==> src/rtl/ctech_lib_clk_div.sv <==
// Glitch-free programmable integer clock divider. Ratio changes and start/stop
// only land on period boundaries; clkout is always a flop output.
module ctech_lib_clk_div #(
  parameter int unsigned DIV_W   = 4,
  parameter int unsigned DIV_RST = 2
) (
  input  logic             clk,
  input  logic             rst_b,
  input  logic             en,
  input  logic             div_req,
  input  logic [DIV_W-1:0] div_val,
  output logic             div_busy,
  output logic             div_ack,
  output logic             clkout,
  output logic             running
);

  typedef enum logic [1:0] {
    ST_IDLE = 2'd0,
    ST_RUN  = 2'd1,
    ST_STOP = 2'd2
  } state_e;

  localparam logic [DIV_W-1:0] N_RST = DIV_RST[DIV_W-1:0];
  localparam logic [DIV_W-1:0] N_MIN = DIV_W'(2);
  localparam logic [DIV_W-1:0] ONE   = DIV_W'(1);
  localparam logic [DIV_W-1:0] ZERO  = DIV_W'(0);

  state_e           state_q, state_d;
  logic [DIV_W-1:0] cnt_q, cnt_d;
  logic [DIV_W-1:0] n_cur_q, n_cur_d;
  logic [DIV_W-1:0] n_pend_q, n_pend_d;
  logic             clkout_q, clkout_d;
  logic             busy_q, busy_d;
  logic             ack_q, ack_d;
  logic             running_q, running_d;
  logic             accept_s;
  logic             boundary_s;
  logic [DIV_W-1:0] val_clamp_s;

  function automatic logic [DIV_W-1:0] clamp_ratio(input logic [DIV_W-1:0] v);
    return (v < N_MIN) ? N_MIN : v;
  endfunction

  // High phase is the first ceil(N/2) counts; extra bit avoids overflow at N=2^W-1.
  function automatic logic high_phase(input logic [DIV_W-1:0] c, input logic [DIV_W-1:0] n);
    logic [DIV_W:0] half;
    half = ({1'b0, n} + {{DIV_W{1'b0}}, 1'b1}) >> 1;
    return ({1'b0, c} < half);
  endfunction

  // Next-state: phase counter, run/stop sequencing and boundary-aligned ratio swap.
  always_comb begin
    state_d     = state_q;
    cnt_d       = cnt_q;
    n_cur_d     = n_cur_q;
    n_pend_d    = n_pend_q;
    busy_d      = busy_q;
    ack_d       = 1'b0;
    accept_s    = div_req & ~busy_q;
    val_clamp_s = clamp_ratio(div_val);
    boundary_s  = (cnt_q == (n_cur_q - ONE));

    if (accept_s) begin
      n_pend_d = val_clamp_s;
      busy_d   = 1'b1;
    end else begin
      n_pend_d = n_pend_q;
    end

    case (state_q)
      ST_IDLE: begin
        cnt_d   = ZERO;
        state_d = en ? ST_RUN : ST_IDLE;
        // No clock is running, so a new ratio can be applied on the accepting edge.
        if (accept_s) begin
          n_cur_d = val_clamp_s;
          busy_d  = 1'b0;
          ack_d   = 1'b1;
        end else if (busy_q) begin
          n_cur_d = n_pend_q;
          busy_d  = 1'b0;
          ack_d   = 1'b1;
        end else begin
          n_cur_d = n_cur_q;
        end
      end
      ST_RUN, ST_STOP: begin
        if (boundary_s) begin
          cnt_d   = ZERO;
          state_d = en ? ST_RUN : ST_IDLE;
          if (busy_q) begin
            n_cur_d = n_pend_q;
            busy_d  = 1'b0;
            ack_d   = 1'b1;
          end else begin
            n_cur_d = n_cur_q;
          end
        end else begin
          cnt_d   = cnt_q + ONE;
          state_d = en ? ST_RUN : ST_STOP;
        end
      end
      default: begin
        state_d = ST_IDLE;
        cnt_d   = ZERO;
      end
    endcase

    running_d = (state_d != ST_IDLE);
    clkout_d  = running_d & high_phase(cnt_d, n_cur_d);
  end

  // All state and outputs are flops on the source clock.
  always_ff @(posedge clk or negedge rst_b) begin
    if (!rst_b) begin
      state_q   <= ST_IDLE;
      cnt_q     <= ZERO;
      n_cur_q   <= N_RST;
      n_pend_q  <= N_RST;
      clkout_q  <= 1'b0;
      busy_q    <= 1'b0;
      ack_q     <= 1'b0;
      running_q <= 1'b0;
    end else begin
      state_q   <= state_d;
      cnt_q     <= cnt_d;
      n_cur_q   <= n_cur_d;
      n_pend_q  <= n_pend_d;
      clkout_q  <= clkout_d;
      busy_q    <= busy_d;
      ack_q     <= ack_d;
      running_q <= running_d;
    end
  end

  assign clkout   = clkout_q;
  assign div_busy = busy_q;
  assign div_ack  = ack_q;
  assign running  = running_q;

endmodule
==> config.mk <==
export PLATFORM = ihp-sg13g2
export DESIGN_NAME = ctech_lib_clk_div
export DESIGN_NICKNAME = d
export VERILOG_FILES = /design/src/rtl/ctech_lib_clk_div.sv
export SDC_FILE = /design/constraint.sdc
export NUM_CORES = 1
export LEC_CHECK = 0
export BUFFER_PORTS_ARGS = -buffer_cell sg13g2_buf_2
export CORE_AREA = 20 20 83 86
export CTS_BUF_LIST = sg13g2_buf_2
export CTS_CLUSTER_SIZE = 8
export DETAILED_ROUTE_END_ITERATION = 8
export DIE_AREA = 0 0 103 106
export PLACE_DENSITY = 0.72
export SYNTH_ARGS = -nofsm -noshare
export SYNTH_HDL_FRONTEND = slang
export SYNTH_SLANG_ARGS = --single-unit
==> constraint.sdc <==
create_clock -name clk -period 2.05 [get_ports clk]
set_clock_uncertainty 0.15 [all_clocks]
set_input_delay 0.205 -clock clk [delete_from_list [all_inputs] [get_ports clk]]
set_output_delay 0.205 -clock clk [all_outputs]
set_load 0.05 [all_outputs]
# [After elaboration in Yosys (flattened, before gate mapping)]
# Cells that the tools add are included.
[word_totals] ff_bits=18 input_bits=8 out_inout_bits=4 word_cells=42
[classes] addsub=3 n_lt_le_gt_ge=2 n_eq_ne=3 muxes=20 bitwise=3 n_reduce_logical=3
[ops] operator="4-bit two-way mux" n=6
[ops] operator="1-bit two-way mux" n=8
[ops] operator="4-bit one-hot mux with 2 select lines" n=1
[ops] operator="4-bit by 1-bit adder with 5-bit output, second input constant" n=1
[ops] operator="4-bit by 1-bit adder with 4-bit output, second input constant" n=1
[ops] operator="4-bit equality test" n=1
[ops] operator="4-bit by 2-bit less-than comparator with 1-bit output, second input constant" n=1
[ops] operator="4-bit less-than comparator" n=1
[ops] operator="2-bit two-way mux" n=2
[ops] operator="1-bit one-hot mux with 2 select lines" n=2
[ops] operator="2-bit one-hot mux with 2 select lines" n=1
[ops] operator="4-bit by 1-bit subtractor with 4-bit output, second input constant" n=1
[ops] operator="1-bit AND" n=2
[ops] operator="2-bit by 1-bit equality test with 1-bit output, second input constant" n=1
[ops] operator="2-bit equality test, second input constant" n=1
[ops] operator="2-bit logical NOT" n=1
[ops] operator="2-bit nonzero test" n=1
[ops] operator="2-bit OR reduction" n=1
[ops] operator="1-bit NOT" n=1

# [Longest topological paths before layout]
# Gate-level depths: netlist (run 1).
[depth] word_depth=7 ltp_mapped=9 ltp_nobuf=8

# [Worst setup path before layout (run 1)]
# Ideal clock, no wire load.
[synth_timing] path_type="register -> register" from="register cnt_q[1]" to="register clkout_q (netlist: clkout)" setup_ps=138 arrival_ps=1261 required_time_ps=1762 path_slack_ps=501 stages_incl_launch_ff=9 path_buffers=0 synth_period_minus_slack_ps=1549 path_cell_list="dfrbpq_1 -> xnor2_1 -> mux2_2 -> or2_2 -> o21ai_1 -> a21oi_1 -> a221oi_1 -> o21ai_1 -> a221oi_1"
[synth_via] elab_chain_len=6 elab_cells_between_ends=12 classes_between="add/sub: 2; order compare: 1; eq/ne: 1; mux: 6; bitwise: 1; reduce/logical: 1"
[synth_rtl] element="start: declaration" line_no="30" source="logic [DIV_W-1:0] cnt_q, cnt_d;"
[synth_rtl] element="start signal: assignment" line_no="127" source="cnt_q <= cnt_d;"
[synth_rtl] element="4-bit equality test" line_no="62" source="boundary_s = (cnt_q == (n_cur_q - ONE));"
[synth_rtl] element="4-bit two-way mux" line_no="89" source="if (boundary_s) begin"
[synth_rtl] element="4-bit one-hot mux with 2 select lines" line_no="71" source="case (state_q)"
[synth_rtl] element="net n_cur_d[2]" line_no="31" source="logic [DIV_W-1:0] n_cur_q, n_cur_d;"
[synth_rtl] element="4-bit by 1-bit adder with 5-bit output" line_no="48" source="half = ({1'b0, n} + {{DIV_W{1'b0}}, 1'b1}) >> 1;"
[synth_rtl] element="4-bit less-than comparator" line_no="49" source="return ({1'b0, c} < half);"
[synth_rtl] element="1-bit AND" line_no="111" source="clkout_d = running_d & high_phase(cnt_d, n_cur_d);"
[synth_rtl] element="net clkout_d" line_no="33" source="logic clkout_q, clkout_d;"
[synth_rtl] element="end signal: assignment" line_no="130" source="clkout_q <= clkout_d;"
[synth_rtl] element="end: declaration" line_no="33"
# The timed path passes the listed nets, and every way through them passes these cells.
# A chain may end at the register's enable or synchronous reset.

# [Worst setup path in the final report (run 1)]
# Ends and elaborated chain as after synthesis.

==> results of run 1 <==
## power groups by stage
stage          Combinational, mW  Sequential, mW  Clock (mW)
2_1_floorplan              0.338           0.718           0
3_3_place_gp               0.463           0.692           0
3_5_place_dp               0.476           0.693           0
4_1_cts                    0.482           0.685       0.136
5_1_grt                    0.531           0.696       0.153
6_report                   0.482           0.686       0.134
## final cells by class
class                           count  share of cell area [%]
Timing Repair Buffer               16                    6.73
Multi-Input combinational cell     98                    47.7
Sequential cell                    18                    40.9
Clock buffer                        5                    2.10
Inverter                            8                    2.02
Clock inverter                      2                   0.505
## critical path, cell delays in order, from the launching register on
cell      delay, ps
dfrbpq_1        240
xnor2_1         120
mux2_2          240
or2_2           150
o21ai_1         140
a21oi_1          80
a221oi_1        270
o21ai_1         120
a221oi_1        150
## timing repair
item                                   in CTS  in global routing
hold buffers                                1                  0
setup buffers                               0                  0
gates resized for setup                     0                  0
endpoints found under the hold margin       1                  0
## cell usage after synthesis, types with 3 or more instances
cell type / instances / area [um^2]
a221oi_1: 5 / 72.6
nand2_1: 13 / 94.3
a21o_1: 5 / 63.5
and2_1: 6 / 54.4
nor2_1: 12 / 87.1
nand2b_1: 6 / 54.4
inv_1: 8 / 43.5
a21oi_1: 6 / 54.4
mux2_1: 4 / 72.6
or2_2: 3 / 32.7
nand3_1: 3 / 27.2
o21ai_1: 9 / 81.6
xor2_1: 3 / 43.5
dfrbpq_1: 18 / 882
## logic make-up after synthesis
group	count (synthesis)	share of synthesized area [%]
AOI/OAI and AO/OA	28	15.5
muxes	6	5.67
and+or+nand+nor	59	27.0
xor gates and xnor gates	5	3.66
DFF	18	44.4
buffers and inverters	10	3.75
## per-layer routing
layer | vias up | GRT usage [%] | routed length (um)
Metal5 | - | 0 | 0
Metal4 | 0 | 0 | 144
Metal3 | 27 | 7.47 | 1540
Metal2 | 454 | 14.4 | 1960
Metal1 | 489 | - | -
## flip-flops by register name, indices dropped and copies added (netlist names)
name / count
clkout: 1
cnt_q: 4
div_ack: 1
div_busy: 1
n_cur_q: 4
n_pend_q: 4
running: 1
state_q: 2
## stage by stage
step | instance area, um^2 | std cells | setup WS (ps) | util [%] | power, mW
after floorplan | 1980 | 126 | 501 | - | 1.06
after global placement | 2080 | 139 | 339 | 55.2 | 1.15
after detailed placement | 2080 | 139 | 286 | 55.2 | 1.17
after CTS | 2160 | 147 | 270 | 57.1 | 1.30
after global routing | 2160 | 147 | 150 | 57.1 | 1.38
final | 2160 | 147 | 273 | 57.1 | 1.30
## worst max path at each step
stage	end	slack [ps]	cells past startpoint
detailed placement	clkout$_DFF_PN0_	290	8
global placement	clkout$_DFF_PN0_	340	8
floorplan	clkout$_DFF_PN0_	500	8
finish	clkout$_DFF_PN0_	270	8
global route	clkout$_DFF_PN0_	150	8
CTS	clkout$_DFF_PN0_	270	8
==> reports/results.ini, run 1 <==
[worst_setup_path]
cp.arrival_ps = 1700
r2r-end = clkout$_DFF_PN0_
r2r-start = cnt_q[1]$_DFF_PN0_
timing.reg2reg.setup_slack_ps = 270
crit_required_ps = 1970
start_kind = flip-flop
worstSetupPathType = reg2reg
end_kind = flip-flop
rr_worst_depth = 8
crit_start = cnt_q[1]$_DFF_PN0_
worst-path-max-fanout = 7

[timing]
maxSlewHeadroom_pct = 87.1
rsz0062_at_grt = no
final-max-slew-violation-count = 0
max_freq_ghz = 0.563
drv_fanout = 0
hold_ws_ps = 34.0
hold_violations = 0
fin_crit_sh_pct = 86.7
tns_ps = 0
worstMarginPinSlew_ps = 324
setup_viol_count_final = 0
finalCriticalPeriod_ps = 1780

[power]
p_int_uw = 874
powerDensity_mw_per_mm2 = 604
p_comb_share_pct = 37.0
ir_worst_vdd_mv = 18.6
cellLeakagePower_nw = 110
pwr-share-clk_pct = 10.3
p_sw_uw = 427
p_sw_share_pct = 32.8
p_seq_share_pct = 52.7

[placement]
gp_congestion = 0.470
io_buffers = 11
dp.final_hpwl_um = 2800

[yosys]
ys.flop_type = dfrbpq_1
yosysWarnings = 1
synth_fp_nets = 134
syn_area_mm2 = 0.00198
synth_area_per_cell_um2 = 15.8
yosysSeqAreaShare_pct = 44.4
synth-seq-cells = 18
postSynthCellCount = 126
synth.distinct_cells = 31

[final_layout]
regArea_um2 = 882
multi_input_area_mm2 = 0.00103
final_common_cell = dfrbpq_1
drive_gt1_share_pct = 18.4
areaGrowthSynthToFinish_pct = 8.59
diodes = 0
fillers = 211
num-nets-final = 155
most-common-layout-cells = dfrbpq_1 (18), buf_2 (16), nand2_1 (13)

[clocking]
cts_max_path_buffers = 2
cts_inserted_buffers = 5
clock-sinks = 18
cts_max_level = 2
clock_latency_ps = 200
root_buffer = buf_2
path_clk_slew_ps = 60
cts_tree = built

[drt]
wl_um = 3650
vias = 970
wl_per_cell_um = 24.8
dr.pass1.iters = 4
drt_iter0_drc = 129
ant_nets = 0
viasPerCell = 6.60
drc = 0

[global_routing]
overflow = 0
grt_antenna_before_repair = 0
grt_max_degree = 9
grt_pass1_wl_um = 6110
grt_pass1_vias = 991
grt_usage_pct = 5.20

[floorplan]
core_mm2 = 0.00377
tap_cells = 0
fp.dieW_um = 103
ios = 12
initial_core_util_pct = 52.6
chipHeight_um = 106
die_area_mm2 = 0.0109
rows = 16

[status]
status = finished, final reports clean

[flow_run]
cap_violations = 0

[min_path]
min_path_type = in2async

(Power assumes the default switching activity.)
==> inputs of run 2 (changes only) <==
==> constraint.sdc (replaced) <==
create_clock -name clk -period 2.05 [get_ports clk]
set_clock_uncertainty 0.15 [all_clocks]
set_input_delay 0.3075 -clock clk [delete_from_list [all_inputs] [get_ports clk]]
set_output_delay 0.3075 -clock clk [all_outputs]
set_load 0.05 [all_outputs]
==> reports/results.ini, run 2 (synthesis gave the netlist of run 1 again) <==
[timing]
finalCriticalPeriod_ps = 1780
setup_viol_count_final = 0
max_freq_ghz = 0.563
worstMarginPinSlew_ps = 324
tns_ps = 0
fin_crit_sh_pct = 86.7
hold_violations = 0
drv_fanout = 0
fin_ws_ps = 273
final-max-slew-violation-count = 0
rsz0062_at_grt = no
maxSlewHeadroom_pct = 87.1

[drt]
dr_wl_metal3_um = 1550
dr.pass1.iters = 4
ant_nets = 0
drt-metal2-wl_um = 1980
drt_iter0_drc = 122
wl_per_cell_um = 25.1
wl_um = 3660
viasPerCell = 6.62
drc = 0
vias = 967
wl_metal4_um = 131

[global_routing]
grt_antenna_before_repair = 0
grt_pass1_vias = 982
grt_usage_pct = 5.16
grt_max_degree = 9
grt_pass1_wl_um = 6060
overflow = 0

[status]
status = finished, final reports clean

[worst_setup_path]
cp.arrival_ps = 1700
path_cells = xnor2_1 -> mux2_2 -> or2_2 -> o21ai_1 -> a21oi_1 -> a221oi_1 -> o21ai_1 -> a221oi_1
cpMaxStageDelayCell = a221oi_1
slowest_delay_ps = 270
start_kind = flip-flop
worstSetupPathType = reg2reg
crit_required_ps = 1970
worst-path-max-fanout = 7
timing.reg2reg.setup_slack_ps = 270
end_kind = flip-flop

[final_layout]
final_common_cell = dfrbpq_1
most-common-layout-cells = dfrbpq_1 (18), buf_2 (16), nand2_1 (13)
fillers = 213
regArea_um2 = 882
reg.largest.list = cnt_q x4, n_cur_q x4, n_pend_q x4
areaGrowthSynthToFinish_pct = 7.77
num-nets-final = 154
diodes = 0
drive_gt1_share_pct = 18.5
multi_input_area_mm2 = 0.00103
fin_util_pct = 56.7

[min_path]
min_path_type = in2reg

[clocking]
clock_latency_ps = 200
cts_hold_buffers = 0
cts_max_level = 2
clock-sinks = 18
cts_setup_buffers = 0
cts_max_path_buffers = 2
cts_inserted_buffers = 5
path_clk_slew_ps = 60
root_buffer = buf_2
cts_resized = 0
cts_tree = built

[floorplan]
core_mm2 = 0.00377
chipHeight_um = 106
fp.dieW_um = 103
ios = 12
initial_core_util_pct = 52.6
tap_cells = 0
die_area_mm2 = 0.0109
rows = 16

[flow_run]
cap_violations = 0

[placement]
dp.final_hpwl_um = 2800
gp_congestion = 0.470
dp_slack_ps = 286
io_buffers = 11

[power]
cellLeakagePower_nw = 111
powerDensity_mw_per_mm2 = 610
ir_worst_vdd_mv = 18.7

==> run 2: changes by cell type in the layout (fill, tap and decap cells not counted) <==
cell           change
dlygate4sd3_1      -1
==> run 2: metrics by stage <==
step | cell area (um^2) | total power [mW] | instances | hold slack [ps]
floorplan | 1980 | 1.06 | 126 | 140
global placement | 2080 | 1.15 | 139 | 150
detailed placement | 2080 | 1.17 | 139 | 154
CTS | 2140 | 1.30 | 146 | 70.6
global route | 2140 | 1.38 | 146 | 44.1
finish | 2140 | 1.30 | 146 | 68.8
==> run 2: path summary, 6_finish.rpt <==
path | startpoint | cells past startpoint | endpoint
max | cnt_q[1]$_DFF_PN0_ | 8 | clkout$_DFF_PN0_
min | en | 2 | state_q[1]$_DFF_PN0_
max reg2reg | cnt_q[1]$_DFF_PN0_ | 8 | clkout$_DFF_PN0_
min reg2reg | n_pend_q[0]$_DFFE_PN0P_ | 1 | n_pend_q[0]$_DFFE_PN0P_
max in group asynchronous | rst_b | 2 | n_pend_q[2]$_DFFE_PN0P_
min in group asynchronous | rst_b | 1 | clkout$_DFF_PN0_
==> run 2: critical path: cells and delay by family, from the launching register on <==
kind / cells / cell delay, ps
AO/OA/AOI/OAI: 5 / 760
XOR/XNOR: 1 / 120
flip-flops: 1 / 240
multiplexers: 1 / 240
AND/OR/NAND/NOR: 1 / 150
==> run 2: where the power goes <==
| part | total, mW | switching, mW | internal, mW |
|---|---|---|---|
| registers | 0.687 | 0.0657 | 0.621 |
| logic | 0.483 | 0.282 | 0.200 |
| clock network | 0.134 | 0.0828 | 0.0514 |
| total | 1.30 | 0.431 | 0.873 |
==> run 2: area by class of cell <==
| type | instances | share of cell area (%) |
|---|---|---|
| multi-input cells | 98 | 48.1 |
| flip-flops and latches | 18 | 41.2 |
| repair buffers | 15 | 6.02 |
| clock buffers | 5 | 2.12 |
| inverters | 8 | 2.04 |
| clock inverters | 2 | 0.509 |
==> run 2: routing by layer <==
| metal | vias to the layer above | global-route usage (%) | share of wire [%] |
|---|---|---|---|
| Metal5 | - | 0 | 0 |
| Metal4 | 0 | 0 | 3.6 |
| Metal3 | 31 | 7.41 | 42 |
| Metal2 | 448 | 14.3 | 54 |
| Metal1 | 488 | - | - |
